**src/rtl/hq_pkg.sv**
```systemverilog
// Shared types, widths, limits and helper functions for the HaveQuick TOD
// transmitter: FSM state enum, captured time-of-day record, field range
// check and the extended Hamming(8,4) digit code.
package hq_pkg;

    typedef enum logic [2:0] {
        ST_IDLE,
        ST_ARMED,
        ST_PREAMBLE,
        ST_SYNC,
        ST_DATA
    } state_e;

    // Field widths of the binary time-of-day inputs
    localparam int HH_W  = 8;
    localparam int MM_W  = 8;
    localparam int SS_W  = 8;
    localparam int DOY_W = 12;
    localparam int YY_W  = 8;

    // Frame geometry
    localparam int DIGITS    = 11;
    localparam int DATA_BITS = DIGITS * 8;
    localparam int SYNC_BITS = 16;

    // Range limits (hh/mm/yy exclusive upper bounds, ss/doy inclusive)
    localparam logic [HH_W-1:0]  HH_LIMIT = 8'd24;
    localparam logic [MM_W-1:0]  MM_LIMIT = 8'd60;
    localparam logic [SS_W-1:0]  SS_MAX   = 8'd60;
    localparam logic [DOY_W-1:0] DOY_MIN  = 12'd1;
    localparam logic [DOY_W-1:0] DOY_MAX  = 12'd366;
    localparam logic [YY_W-1:0]  YY_LIMIT = 8'd100;

    typedef struct packed {
        logic [YY_W-1:0]  yy;
        logic [DOY_W-1:0] doy;
        logic [HH_W-1:0]  hh;
        logic [MM_W-1:0]  mm;
        logic [SS_W-1:0]  ss;
    } tod_t;

    // Extended Hamming(8,4): data nibble first, then p0..p2 and overall parity p3
    function automatic logic [7:0] hamming84(input logic [3:0] d);
        logic p0, p1, p2, p3;
        p0 = d[3] ^ d[2] ^ d[1];
        p1 = d[3] ^ d[2] ^ d[0];
        p2 = d[3] ^ d[1] ^ d[0];
        p3 = ^d ^ p0 ^ p1 ^ p2;
        return {d, p0, p1, p2, p3};
    endfunction

    // True when every field of the sample is a legal UTC value
    function automatic logic tod_in_range(input tod_t t);
        return (t.hh < HH_LIMIT) && (t.mm < MM_LIMIT) && (t.ss <= SS_MAX) &&
               (t.doy >= DOY_MIN) && (t.doy <= DOY_MAX) && (t.yy < YY_LIMIT);
    endfunction

endpackage

```
**src/rtl/hq_bcd_encode.sv**
```systemverilog
// Combinational binary-to-BCD conversion of a captured time-of-day sample,
// with each digit protected by the extended Hamming(8,4) code. Digit 0
// (yy tens) lands in the most significant byte so the frame can be shifted
// out MSB first.
module hq_bcd_encode
    import hq_pkg::*;
(
    input  tod_t                 tod_i,
    output logic [DATA_BITS-1:0] code_o
);

    logic [3:0] dig [DIGITS];

    // Units digit of a value, reached through a 12-bit remainder
    function automatic logic [3:0] low_digit(input logic [11:0] v);
        logic [11:0] r;
        r = v % 12'd10;
        return r[3:0];
    endfunction

    // Split the fields into decimal digits in transmission order, then encode
    always_comb begin
        logic [11:0] yy12, hh12, mm12, ss12, doy12;
        yy12  = {4'd0, tod_i.yy};
        hh12  = {4'd0, tod_i.hh};
        mm12  = {4'd0, tod_i.mm};
        ss12  = {4'd0, tod_i.ss};
        doy12 = tod_i.doy;

        dig[0]  = low_digit(yy12 / 12'd10);
        dig[1]  = low_digit(yy12);
        dig[2]  = low_digit(doy12 / 12'd100);
        dig[3]  = low_digit(doy12 / 12'd10);
        dig[4]  = low_digit(doy12);
        dig[5]  = low_digit(hh12 / 12'd10);
        dig[6]  = low_digit(hh12);
        dig[7]  = low_digit(mm12 / 12'd10);
        dig[8]  = low_digit(mm12);
        dig[9]  = low_digit(ss12 / 12'd10);
        dig[10] = low_digit(ss12);

        code_o = '0;
        for (int i = 0; i < DIGITS; i++) begin
            code_o[DATA_BITS-1-8*i -: 8] = hamming84(dig[i]);
        end
    end

endmodule

```
**src/rtl/havequick_tod_tx.sv**
```systemverilog
// HaveQuick time-of-day frame transmitter.
// Captures one UTC sample on tod_valid, waits for PPS, then sends an
// alternating preamble, the sync word and 88 Hamming-protected BCD data bits,
// each bit held CLKS_PER_BIT clocks (CLKS_PER_BIT must be >= 2 and even).
// Build option: define HQ_MANCHESTER_EN to send every bit as Manchester
// (bit value in the first half-period, its complement in the second);
// otherwise the line is plain NRZ.
module havequick_tod_tx
    import hq_pkg::*;
#(
    parameter int          CLKS_PER_BIT  = 20000,
    parameter int          PREAMBLE_BITS = 16,
    parameter logic [15:0] SYNC_WORD     = 16'hEB90
) (
    input  logic             clk,
    input  logic             rst,
    input  logic             tod_valid,
    input  logic [HH_W-1:0]  hh,
    input  logic [MM_W-1:0]  mm,
    input  logic [SS_W-1:0]  ss,
    input  logic [DOY_W-1:0] doy,
    input  logic [YY_W-1:0]  yy,
    input  logic             pps,
    output logic             tx_line,
    output logic             busy,
    output logic             armed,
    output logic             done,
    output logic             range_err,
    output logic             overrun
);

    localparam int                CNT_W    = (CLKS_PER_BIT > 2) ? $clog2(CLKS_PER_BIT) : 1;
    localparam logic [CNT_W-1:0]  LAST_CLK = CNT_W'(CLKS_PER_BIT - 1);
    localparam logic [7:0]        PRE_LAST = 8'(PREAMBLE_BITS - 1);
    localparam logic [7:0]        SYN_LAST = 8'(SYNC_BITS - 1);
    localparam logic [7:0]        DAT_LAST = 8'(DATA_BITS - 1);

    state_e                state_q,     state_d;
    tod_t                  shadow_q,    shadow_d;
    logic [DATA_BITS-1:0]  data_sr_q,   data_sr_d;
    logic [CNT_W-1:0]      clk_cnt_q,   clk_cnt_d;
    logic [7:0]            bit_cnt_q,   bit_cnt_d;
    logic                  done_q,      done_d;
    logic                  range_err_q, range_err_d;
    logic                  overrun_q,   overrun_d;

    tod_t                  in_tod;
    logic                  in_ok;
    logic                  bit_end;
    logic [DATA_BITS-1:0]  enc_vec;
    logic [3:0]            sync_idx;
    logic                  nrz_bit;

    assign in_tod  = '{yy: yy, doy: doy, hh: hh, mm: mm, ss: ss};
    assign in_ok   = tod_in_range(in_tod);
    assign bit_end = (clk_cnt_q == LAST_CLK);

    // Encoding is taken from the shadow so it is ready on the PPS cycle
    hq_bcd_encode u_enc (
        .tod_i  (shadow_q),
        .code_o (enc_vec)
    );

    // Next-state, capture and pulse logic
    always_comb begin
        // NOTE: every variable gets a default first so no path leaves one unassigned (no latch).
        state_d     = state_q;
        shadow_d    = shadow_q;
        data_sr_d   = data_sr_q;
        clk_cnt_d   = clk_cnt_q;
        bit_cnt_d   = bit_cnt_q;
        done_d      = 1'b0;
        range_err_d = 1'b0;
        overrun_d   = 1'b0;

        unique case (state_q)
            ST_IDLE: begin
                // pps here is ignored, even together with tod_valid
                if (tod_valid) begin
                    if (in_ok) begin
                        shadow_d = in_tod;
                        state_d  = ST_ARMED;
                    end else begin
                        range_err_d = 1'b1;
                    end
                end
            end

            ST_ARMED: begin
                if (pps) begin
                    // The frame uses the sample already held; a coincident one is dropped
                    data_sr_d = enc_vec;
                    clk_cnt_d = '0;
                    bit_cnt_d = '0;
                    state_d   = ST_PREAMBLE;
                    overrun_d = tod_valid;
                end else if (tod_valid) begin
                    if (in_ok) begin
                        shadow_d = in_tod;
                    end else begin
                        range_err_d = 1'b1;
                    end
                end
            end

            ST_PREAMBLE, ST_SYNC, ST_DATA: begin
                overrun_d = tod_valid;
                clk_cnt_d = bit_end ? '0 : clk_cnt_q + 1'b1;
                if (bit_end) begin
                    bit_cnt_d = bit_cnt_q + 8'd1;
                    if (state_q == ST_PREAMBLE) begin
                        if (bit_cnt_q == PRE_LAST) begin
                            bit_cnt_d = '0;
                            state_d   = ST_SYNC;
                        end
                    end else if (state_q == ST_SYNC) begin
                        if (bit_cnt_q == SYN_LAST) begin
                            bit_cnt_d = '0;
                            state_d   = ST_DATA;
                        end
                    end else begin
                        data_sr_d = data_sr_q << 1;
                        if (bit_cnt_q == DAT_LAST) begin
                            bit_cnt_d = '0;
                            state_d   = ST_IDLE;
                            done_d    = 1'b1;
                        end
                    end
                end
            end

            default: state_d = ST_IDLE;
        endcase
    end

    // State, shadow, shift register and counter storage
    always_ff @(posedge clk or posedge rst) begin
        if (rst) begin
            state_q     <= ST_IDLE;
            // NOTE: shadow and shift register are reset too, so no frame can ever carry pre-reset data.
            shadow_q    <= '0;
            data_sr_q   <= '0;
            clk_cnt_q   <= '0;
            bit_cnt_q   <= '0;
            done_q      <= 1'b0;
            range_err_q <= 1'b0;
            overrun_q   <= 1'b0;
        end else begin
            // NOTE: non-blocking assignments so every register samples pre-edge values.
            state_q     <= state_d;
            shadow_q    <= shadow_d;
            data_sr_q   <= data_sr_d;
            clk_cnt_q   <= clk_cnt_d;
            bit_cnt_q   <= bit_cnt_d;
            done_q      <= done_d;
            range_err_q <= range_err_d;
            overrun_q   <= overrun_d;
        end
    end

    assign sync_idx = 4'd15 - bit_cnt_q[3:0];

    // Current frame bit selected from the active section
    always_comb begin
        nrz_bit = 1'b0;
        case (state_q)
            ST_PREAMBLE: nrz_bit = ~bit_cnt_q[0];
            ST_SYNC:     nrz_bit = SYNC_WORD[sync_idx];
            ST_DATA:     nrz_bit = data_sr_q[DATA_BITS-1];
            default:     nrz_bit = 1'b0;
        endcase
    end

    assign busy      = (state_q == ST_PREAMBLE) || (state_q == ST_SYNC) || (state_q == ST_DATA);
    assign armed     = (state_q == ST_ARMED);
    assign done      = done_q;
    assign range_err = range_err_q;
    assign overrun   = overrun_q;

`ifdef HQ_MANCHESTER_EN
    localparam logic [CNT_W-1:0] HALF_CLK = CNT_W'(CLKS_PER_BIT / 2);
    logic second_half;
    assign second_half = (clk_cnt_q >= HALF_CLK);
    assign tx_line     = busy & (nrz_bit ^ second_half);
`else
    assign tx_line = busy & nrz_bit;
`endif

endmodule

```
**config.mk**
```make
export PLATFORM = ihp-sg13g2
export DESIGN_NAME = havequick_tod_tx
export DESIGN_NICKNAME = d
export VERILOG_FILES = /design/src/rtl/hq_pkg.sv /design/src/rtl/hq_bcd_encode.sv /design/src/rtl/havequick_tod_tx.sv
export SDC_FILE = /design/constraint.sdc
export NUM_CORES = 1
export LEC_CHECK = 0
export ABC_AREA = 0
export CAP_MARGIN = 10
export CORE_UTILIZATION = 70
export DETAILED_ROUTE_END_ITERATION = 8
export DONT_BUFFER_PORTS = 1
export PLACE_DENSITY_LB_ADDON = 0.05
export SLEW_MARGIN = 5
export SYNTH_ARGS = -nofsm -noshare
export SYNTH_HDL_FRONTEND = slang
export SYNTH_SLANG_ARGS = --single-unit
```
**constraint.sdc**
```tcl
create_clock -name clk -period 9.9 [get_ports clk]
set_input_delay 1.485 -clock clk [delete_from_list [all_inputs] [get_ports clk]]
set_output_delay 1.485 -clock clk [all_outputs]
set_load 0.005 [all_outputs]
```
==> results of run 1 <==
-- cell type report --
| type | instances | area share, % |
|---|---|---|
| multi-input cells | 1447 | 56.2 |
| flip-flops and latches | 161 | 31.1 |
| clock buffers | 49 | 5.93 |
| repair buffers | 193 | 5.52 |
| inverters | 55 | 1.21 |
| clock inverters | 1 | 0.0215 |
-- routing by layer --
layer	vias to the layer above	part of all wire (%)	GRT usage, %
Metal5	-	0.050	0
Metal2	6056	53	32.4
Metal3	434	43	17.8
Metal1	6641	-	-
Metal4	7	4.3	0.217
-- critical path, stage by stage (launching register included) --
cell	delay, ns
dfrbpq_1	0.26
buf_1	0.21
buf_1	0.20
nor2_1	0.06
a221oi_1	0.29
nand2_2	0.17
and3_1	0.17
or4_1	0.28
a221oi_1	0.38
a22oi_1	0.16
or4_1	0.23
a221oi_1	0.33
buf_1	0.22
buf_1	0.20
nand2b_1	0.13
a21o_1	0.17
and3_1	0.10
o21ai_1	0.08
a22oi_1	0.06
-- power by group through the flow --
stage / clock network, mW / logic [mW] / registers (mW)
2_1_floorplan: 0 / 0.410 / 1.15
3_3_place_gp: 0 / 0.502 / 1.16
3_5_place_dp: 0 / 0.514 / 1.17
4_1_cts: 0.699 / 0.521 / 1.16
5_1_grt: 0.726 / 0.588 / 1.17
6_report: 0.693 / 0.524 / 1.16
-- stage by stage --
stage | setup WS [ns] | area [sq um] | instances | utilization [%] | power (mW)
after floorplan | 5.47 | 24900 | 1915 | - | 1.56
after global routing | 5.77 | 25400 | 1906 | 72.8 | 2.48
after detailed placement | 6.12 | 23900 | 1856 | 68.5 | 1.68
after global placement | 6.19 | 23900 | 1856 | 68.5 | 1.67
final | 6.06 | 25400 | 1906 | 72.8 | 2.38
after CTS | 6.15 | 25400 | 1906 | 72.8 | 2.38
-- cell usage after synthesis --
cell        n
inv_1      51
nor2b_2     1
nor4_2      1
and4_1      8
a22oi_1    44
a21o_2      1
mux2_1     58
buf_1     187
and3_1      8
buf_4      16
dfrbpq_1  161
nand3b_1    6
nor4_1     19
nor2b_1    34
nand2b_1   53
buf_8      17
buf_16      3
inv_2       4
nand2_1   211
buf_2      29
xnor2_1    55
nand2_2     3
or2_2       1
a21o_1     42
a221oi_1   51
mux4_1      3
nand4_1    29
nor3_1     54
or3_1       7
nor3_2      6
or4_1       7
and2_1     62
o21ai_1   242
a21oi_1   151
nand3_1    60
nor2_1    179
nor2_2      5
or2_1      27
xor2_1     19
-- worst max path at each step --
stage | cells after the start | slack, ns | to | start
6_report | 18 | 6.06 | data_sr_q[58] | shadow_q[32]
5_1_grt | 18 | 5.77 | data_sr_q[58] | shadow_q[32]
4_1_cts | 18 | 6.15 | data_sr_q[58] | shadow_q[32]
3_5_place_dp | 6 | 6.12 | shadow_q[16] | ss[0]
3_3_place_gp | 6 | 6.19 | shadow_q[1] | ss[0]
2_1_floorplan | 1 | 5.47 | bit_cnt_q[0] | rst
-- registers in the layout (all words and copies together), names as in the netlist --
signal / flops
done: 1
data_sr_q: 88
range_err: 1
bit_cnt_q: 8
state_q: 3
overrun: 1
clk_cnt_q: 15
shadow_q: 44
-- logic make-up (layout without fill, tap and decap cells) --
logic type             Yosys count  in the layout
buffers and inverters          307            298
AND/OR/NAND/NOR                781            781
multiplexers                    61             61
flip-flops                     161            161
XOR/XNOR                        74             74
AO/OA/AOI/OAI                  531            531
==> metrics.txt, run 1 <==
top cell type's share of synthesized area=31.7%; FF+latch area=7890 sq um; Max Slew Vio Count=0; die span in y=between 200 and 250 um; RSZ-0062 raised after global routing=no; post-route ant nets=0; Clock transition at path regs=0.03 ns; worst-case clock buffer depth=3; f_max=261 MHz; via/cell ratio=~6.9; clock latency on the worst-skew pair=0.37 ns; Min Hold Slack=0.279 ns; max-fanout violation count=1; Int Pwr=1.77 mW; CP Class=reg -> reg; sw frac=25.7%; Tmin final=roughly 3.8 ns; largest net degree at the start of global routing=17; via count=13138; GPL Wtd Cong=0.490; PD cells=roughly 94 nW/um^2; Worst Path Required=a little over 10 ns; CTS tree=built; first-pass GRT wire length=~77000 um; n_taps=0; GRT Resource Usage Total=12.2%; max_cap viols=0; crit path DAT=4.07 ns; Overflow after GRT=0; run status=finished, violations left; post-synthesis xor/xnor area fraction=4.32%; R2R depth=18; Avg Inst Size Synth=13.0 sq um; Core ar.=34900 sq um; ant diodes=0; Max rail drop VDD=0.00412 V; post-synthesis compound-gate area fraction=between 20% and 30%; dpl hpwl=35800 um; crit-path max FO=8; failing checks=max-fanout violations; CTS Root Cell=buf_8; min-delay src=data_sr_q[67]; Rows=49; final setup vio count=0; DIE AREA=49900 sq um; Hold Path Depth=2; nets@finish=1955; mapped cell area=between 20000 and 25000 sq um; critical path endpoint category=register; io pins=54; Synth Instances=about 1900; DR pass1 iterations=5; number of global-route vias before repair=roughly 12000; Synth area leaders=dfrbpq_1 (32%), o21ai_1 (8.8%), nand2_1 (6.2%); # port buffers=0; Flop pwr share=48.8%; reg-to-reg startpoint=shadow_q[32]; initial DRC count=1031; Worst Tran Pin Value=0.874 ns; relative slew slack=between 60% and 70%; Hold Crit Endpoint=data_sr_q[67]; floorplan die width=~220 um; DR WL/cell=about 24 um; Synth cell types=39; Starting Density=71.3%; post-cts resize count=0; post-CTS setup buffer count=0; filler cell count=1649; YS warnings=1; H-tree Lvls=5; initial antenna violation count=0; Psw=0.612 mW; commonest non-fill, non-tap cells in the layout=o21ai_1 (242), nand2_1 (211), buf_1 (193); CTS Sinks=161; Leakage=738 nW; total CTS buffers=49; Metal2 wire length=~25000 um; # hold bufs at CTS=0; Routed Wire Length=46500 um; mux cell area share after synthesis=4.69%; setup TNS=0 ns; syn nets=between 1500 and 2000; Seq/Total Area, Yosys=between 30% and 40%; Comb power frac=22.0%; Final Skew=0.0147 ns; Simple-Gate Fraction of Synth Area=27.0%; Hold Fails Final Rpt=0; DR DRC count=0; reg2reg end=data_sr_q[58]; Final Cycle Share=between 30% and 40%; Layout area overhead=2.10%; CP startpoint kind=register; largest family of logic cells by synthesized area=simple AND/OR/NAND/NOR gates; cell taking the most area after synthesis=dfrbpq_1; Clk pwr share=29.2%; flop2flop setup slack=6.06 ns; FF+latch count, synth=161; area of the multi-input gates=14300 sq um; HP Class=reg -> reg; DR WL Metal3=19900 um; share of cells above drive strength 1=3.73%; most common cell after layout, fill and taps aside=o21ai_1; Metal4 wire length=2020 um
Note: power is estimated with default switching activity, not from simulation.
==> run 2: changes to the inputs <==
Settings changed: ABC_AREA 0 to 1, CORE_UTILIZATION 70 to 64.
Clock period 9.9 ns to 4 ns, I/O delays scaled along.
==> run 2 against run 1 <==
  * The run still ends with max-fanout violations unresolved
  * Critical endpoint is now data_sr_q[56]
  * Maximum frequency rose by 10%
  * Sequential power rose to 2.6 times the previous value
  * Critical path type unchanged
  * Final cell count decreased by 20%
  * Utilization fell by 2.6 points
  * Highest routed layer unchanged
  * Wire length down 32%
  * Global-route usage fell by 2.0 points
  * Critical path depth is 15 higher
  * Clock power is 150% higher
  * Die area is 14% lower
  * Worst hold slack improved by 0.0087 ns
==> metrics.txt, run 2 <==
run status=finished, violations left (unchanged); failing checks=max-fanout violations (unchanged); reg-to-reg startpoint=shadow_q[32] (unchanged); highest metal used=Metal5 (unchanged); max-fanout violation count=1 (unchanged); f_max=287 MHz (was 261 MHz); floorplan die width=207 um (was 223 um); post-cts resize count=0 (unchanged); Largest Register=data_sr_q (unchanged); crit path DAT=3.73 ns (was 4.07 ns); Final WS setup=0.514 ns (was 6.06 ns); final setup vio count=0 (unchanged); mapped cell area=18900 sq um (was 24900 sq um); Synth cell types=37 (was 39); Metal4 wire length=600 um (was 2020 um); DR WL/cell=20.9 um (was 24.4 um); largest net degree at the start of global routing=17 (unchanged); # hold bufs at CTS=0 (unchanged); YS warnings=1 (unchanged); DR DRC count=0 (unchanged); biggest regs=data_sr_q (88), shadow_q (44), clk_cnt_q (15) (unchanged); share of cells above drive strength 1=7.65% (was 3.73%); Clk pwr share=23.9% (was 29.2%); CTS Root Cell=buf_8 (unchanged); CTS Sinks=161 (unchanged); Layout Cells excl Fill=1516 (was 1906); top cell type's share of synthesized area=41.8% (was 31.7%); first-pass GRT wire length=53300 um (was 76500 um); die span in y=207 um (was 223 um); # port buffers=0 (unchanged); dpl hpwl=24600 um (was 35800 um); Comb power frac=34.8% (was 22.0%); Max Slew Vio Count=0 (unchanged); commonest non-fill, non-tap cells in the layout=inv_1 (231), nand2_1 (206), o21ai_1 (191) (was o21ai_1 (242), nand2_1 (211), buf_1 (193)); n_taps=0 (unchanged); via/cell ratio=6.13 (was 6.89); setup TNS=0 ns (unchanged); Metal2 wire length=16400 um (was 24500 um); CP Class=reg -> reg (unchanged); GPL Wtd Cong=0.543 (was 0.490); CP top delay family=simple AND/OR/NAND/NOR gates (was compound AO/OA/AOI/OAI gates); Leakage=658 nW (was 738 nW); Flop pwr share=41.3% (was 48.8%); Final Skew=0.00965 ns (was 0.0147 ns); crit-path max FO=7 (was 8); FF+latch count, synth=161 (unchanged); CP startpoint kind=register (unchanged); Psw=2.29 mW (was 0.612 mW); post-route ant nets=0 (unchanged); slowest CP cell=dfrbpq_1 (was a221oi_1); GRT Resource Usage Total=10.2% (was 12.2%); sw frac=31.9% (was 25.7%); Layout area overhead=8.56% (was 2.10%); Starting Density=64.7% (was 71.3%); Max rail drop VDD=0.00935 V (was 0.00412 V); initial DRC count=359 (was 1031); HP Class=reg -> reg (unchanged); count leader, synth=inv_1 (was o21ai_1); synth cell count leaders=inv_1 (230), nand2_1 (206), o21ai_1 (191) (was o21ai_1 (242), nand2_1 (211), buf_1 (187)); Most used DFF post-synth=dfrbpq_1 (unchanged); Tmin final=3.49 ns (was 3.84 ns); CP Launch Point=shadow_q[32] (unchanged); Placed Instances=1466 (was 1856); pre-CTS setup slack=0.530 ns (was 6.12 ns); critical path endpoint category=register (unchanged); WP buf/inv=2 (was 4); cell taking the most area after synthesis=dfrbpq_1 (unchanged); Routed Wire Length=31600 um (was 46500 um); total CTS buffers=49 (unchanged); RSZ-0062 raised after global routing=no (unchanged); initial antenna violation count=0 (unchanged); Synth area leaders=dfrbpq_1 (42%), o21ai_1 (9.2%), nand2_1 (7.9%) (was dfrbpq_1 (32%), o21ai_1 (8.8%), nand2_1 (6.2%)); ant diodes=0 (unchanged); worst-case clock buffer depth=3 (unchanged); via count=9297 (was 13138); PD cells=350 nW/um^2 (was 93.7 nW/um^2); CTS tree=built (unchanged); max incr delay on CP=0.23 ns (was 0.38 ns); DR pass1 iterations=5 (unchanged); DR WL Metal3=14600 um (was 19900 um); Worst Path Required=4.25 ns (was 10.14 ns); DIE AREA=42700 sq um (was 49900 sq um); number of global-route vias before repair=9313 (was 12428); Avg Inst Size Synth=13.2 sq um (was 13.0 sq um); Core ar.=29100 sq um (was 34900 sq um); Final Cycle Share=87.1% (was 38.7%); Synth Instances=1430 (was 1915); Hold Fails Final Rpt=0 (unchanged); io pins=54 (unchanged); CP dominant cell by count=nand2_2 (was buf_1); max reg flops=88 (unchanged); Worst Tran Pin Value=0.523 ns (was 0.874 ns); nets@finish=1565 (was 1955); Rows=45 (was 49); Overflow after GRT=0 (unchanged); syn nets=1478 (was 1963); H-tree Lvls=5 (unchanged); Clock transition at path regs=0.03 ns (about the same); Seq/Total Area, Yosys=41.8% (was 31.7%); clock latency on the worst-skew pair=0.37 ns (about the same); post-CTS setup buffer count=0 (unchanged); filler cell count=1438 (was 1649); min-delay src=data_sr_q[17] (was data_sr_q[67]); relative slew slack=79.1% (was 65.2%); Int Pwr=4.88 mW (was 1.77 mW); max_cap viols=0 (unchanged); most common cell after layout, fill and taps aside=inv_1 (was o21ai_1)
run 2: cell count changes after synthesis, moves of 39 or more:
cell	delta
inv_1	+179
and2_1	-60
buf_1	-148
nand2_2	+39
o21ai_1	-51
nor2_1	-61
run 2: kinds of logic after synthesis:
| kind of cell | synth area share [%] |
|---|---|
| AOI/OAI and AO/OA | 19.4 |
| xor gates and xnor gates | 3.23 |
| buffers and inverters | 9.74 |
| DFF | 41.8 |
| muxes | 2.12 |
| and+or+nand+nor | 23.7 |
run 2: layout make-up:
class                           count  area [sq um]  area share, %
Multi-Input combinational cell    982          9130           44.6
Inverter                          236          1310           6.38
Clock buffer                       49          1500           7.35
Timing Repair Buffer               87           633           3.09
Sequential cell                   161          7890           38.5
Clock inverter                      1          5.44         0.0266
run 2: routing by layer:
metal / GRT usage (%) / vias up
Metal1: - / 4972
Metal2: 24.1 / 4194
Metal3: 17.4 / 127
Metal4: 0.0416 / 4
Metal5: 0 / -
run 2: worst paths after layout:
path                            slack (ns)             to  cells past startpoint
worst max-delay path                  0.51  data_sr_q[56]                     33
worst min-delay path                  0.29  data_sr_q[17]                      2
worst max register to register        0.51  data_sr_q[56]                     33
worst min register to register        0.29  data_sr_q[17]                      2
max in group asynchronous             2.49  data_sr_q[63]                      5
min in group asynchronous             0.46   shadow_q[39]                      1
run 2: metrics by stage:
stage | cell area, sq um | power [mW] | hold WS [ns] | utilization [%]
after floorplan | 18900 | 4.89 | 0.260 | -
after global placement | 19000 | 5.37 | 0.277 | 65.0
after detailed placement | 19000 | 5.43 | 0.282 | 65.0
after CTS | 20500 | 7.16 | 0.292 | 70.2
after global routing | 20500 | 7.62 | 0.306 | 70.2
final | 20500 | 7.16 | 0.288 | 70.2
run 2: power by group through the flow:
stage / registers, mW / logic [mW] / clock network (mW)
floorplan: 2.96 / 1.94 / 0
global placement: 2.97 / 2.40 / 0
detailed placement: 2.97 / 2.46 / 0
CTS: 2.96 / 2.47 / 1.73
global route: 2.99 / 2.83 / 1.80
finish: 2.96 / 2.49 / 1.71
run 2: worst min-delay path: stages, from the launching register on:
cell	delay, ns
dfrbpq_1	0.17
inv_1	0.03
a21oi_1	0.05
==> run 3: changes to the inputs <==
Settings changed: CORE_ASPECT_RATIO set to 0.5.
==> run 3 against run 2 <==
  * The flow still finishes with violations (max-fanout violations)
  * Total power rose by 1.0%
  * Sequential cell count did not move
  * Maximum frequency rose by 0.25%
  * Combinational power rose by 2%
  * Critical path type unchanged
  * Critical endpoint unchanged
==> metrics.txt, run 3 (synthesized netlist as in run 2, its figures left out) <==
initial antenna violation count=0 (unchanged); WP buf/inv=2 (unchanged); io pins=54 (unchanged); grt Metal3 use=17.7% (was 17.4%); crit path DAT=3.72 ns (was 3.73 ns); Starting Density=66.4% (was 64.7%); pre-CTS setup slack=0.544 ns (was 0.530 ns); dpl hpwl=26200 um (was 24600 um); max-fanout violation count=1 (unchanged); Metal2 wire length=16700 um (was 16400 um); DIE AREA=43400 sq um (was 42700 sq um); RSZ-0062 raised after global routing=no (unchanged); CTS Sinks=161 (unchanged); largest net degree at the start of global routing=17 (unchanged); initial DRC count=534 (was 359); Placed Instances=1470 (was 1466); Leakage=613 nW (was 658 nW); die span in y=156 um (was 207 um); CTS Root Cell=buf_8 (unchanged); number of global-route vias before repair=9367 (was 9313); Final WS setup=0.523 ns (was 0.514 ns); Core ar.=28400 sq um (was 29100 sq um); post-route ant nets=0 (unchanged); failing checks=max-fanout violations (unchanged); reg-to-reg startpoint=shadow_q[32] (unchanged); HP Class=reg -> reg (unchanged); slowest CP cell=dfrbpq_1 (unchanged); final setup vio count=0 (unchanged); total CTS buffers=49 (unchanged); critical path endpoint category=register (unchanged); # hold bufs at CTS=0 (unchanged); Tmin final=3.48 ns (was 3.49 ns); most common cell after layout, fill and taps aside=inv_1 (unchanged); max reg flops=88 (unchanged); Metal4 wire length=1100 um (was 600 um); relative slew slack=72.2% (was 79.1%); Critical Path Sink=data_sr_q[56] (unchanged); DR WL Metal3=15900 um (was 14600 um); DR DRC count=0 (unchanged); GRT Resource Usage Total=10.4% (was 10.2%); setup TNS=0 ns (unchanged); gr busiest metal=Metal2 (unchanged); CTS tree=built (unchanged); Metal4 GRT Util=0.133% (was 0.0416%); Final Skew=0.00850 ns (was 0.00965 ns); biggest regs=data_sr_q (88), shadow_q (44), clk_cnt_q (15) (unchanged); share of cells above drive strength 1=8.03% (was 7.65%); max incr delay on CP=0.22 ns (was 0.23 ns); H-tree Lvls=5 (unchanged); Max rail drop VDD=0.0111 V (was 0.00935 V); Final Cycle Share=86.9% (was 87.1%); Largest Register=data_sr_q (unchanged); PD cells=353 nW/um^2 (was 350 nW/um^2); Rows=31 (was 45); CP Launch Point=shadow_q[32] (unchanged); WP depth=30 (was 33); CP dominant cell by count=nand2_2 (unchanged); Worst Path Required=4.25 ns (about the same); CP Class=reg -> reg (unchanged); n_taps=0 (unchanged); Layout Cells excl Fill=1520 (was 1516); GR Util Metal2=24.6% (was 24.1%); CP startpoint kind=register (unchanged); via count=9431 (was 9297); reg2reg end=data_sr_q[56] (unchanged); Max Slew Vio Count=0 (unchanged); max_cap viols=0 (unchanged); worst-case clock buffer depth=3 (unchanged); Worst Tran Pin Value=0.697 ns (was 0.523 ns); ant diodes=0 (unchanged); Hold Fails Final Rpt=0 (unchanged); CP top delay family=simple AND/OR/NAND/NOR gates (unchanged); nets@finish=1569 (was 1565); clock latency on the worst-skew pair=0.37 ns (about the same); post-cts resize count=0 (unchanged); DR WL/cell=22.2 um (was 20.9 um); DR pass1 iterations=5 (unchanged); post-CTS setup buffer count=0 (unchanged); Layout area overhead=8.87% (was 8.56%); flop2flop setup slack=0.52 ns (was 0.51 ns); # port buffers=0 (unchanged); via/cell ratio=6.20 (was 6.13); crit-path max FO=7 (unchanged); Routed Wire Length=33700 um (was 31600 um); floorplan die width=278 um (was 207 um); run status=finished, violations left (unchanged); Overflow after GRT=0 (unchanged); f_max=288 MHz (was 287 MHz); R2R depth=30 (was 33); commonest non-fill, non-tap cells in the layout=inv_1 (231), nand2_1 (206), o21ai_1 (191) (unchanged); first-pass GRT wire length=55600 um (was 53300 um); GPL Wtd Cong=0.519 (was 0.543); filler cell count=1366 (was 1438); Clock transition at path regs=0.03 ns (about the same)
[run 3: changes by cell type in the layout (fill, tap and decap cells not counted), sizes merged]
cell / change
buf: +4
[run 3: metrics by stage]
stage          utilization, %  hold slack (ns)  area (sq um)  power [mW]
2_1_floorplan               -            0.260         18900        4.89
3_5_place_dp             66.9            0.284         19000        5.47
5_1_grt                  72.3            0.302         20500        7.68
6_report                 72.3            0.288         20500        7.24
4_1_cts                  72.3            0.292         20500        7.21
3_3_place_gp             66.9            0.271         19000        5.37
[run 3: worst min-delay path by stage]
stage / from / to / slack (ns) / depth (start not counted)
3_3_place_gp: clk_cnt_q[13] / clk_cnt_q[13] / 0.27 / 1
5_1_grt: data_sr_q[80] / data_sr_q[80] / 0.30 / 2
2_1_floorplan: clk_cnt_q[13] / clk_cnt_q[13] / 0.26 / 1
3_5_place_dp: data_sr_q[34] / data_sr_q[34] / 0.28 / 2
6_report: data_sr_q[34] / data_sr_q[34] / 0.29 / 2
4_1_cts: data_sr_q[34] / data_sr_q[34] / 0.29 / 2
[run 3: final cells by class]
class	count	area [sq um]	share of cell area (%)
inverters	236	1310	6.36
multi-input cells	982	9130	44.5
repair buffers	91	693	3.38
flip-flops and latches	161	7890	38.4
clock buffers	49	1500	7.33
clock inverters	1	5.44	0.0265
[run 3: power by group]
part           internal (mW)  switching (mW)
clock                   1.19           0.545
combinational          0.861            1.68
sequential              2.84           0.124
[run 3: routing by layer]
layer   vias to the layer above  share of wire, %
Metal1                     4981                 -
Metal2                     4231                50
Metal3                      217                47
Metal4                        2               3.3
Metal5                        -             0.024
[run 3: worst register-to-register path: cells and delay by family, from the launching register on]
| kind | cells | stage delay, ns |
|---|---|---|
| flip-flops | 1 | 0.22 |
| AND/OR/NAND/NOR | 20 | 2.01 |
| XOR/XNOR | 4 | 0.56 |
| buffers and inverters | 2 | 0.20 |
| AO/OA/AOI/OAI | 4 | 0.37 |
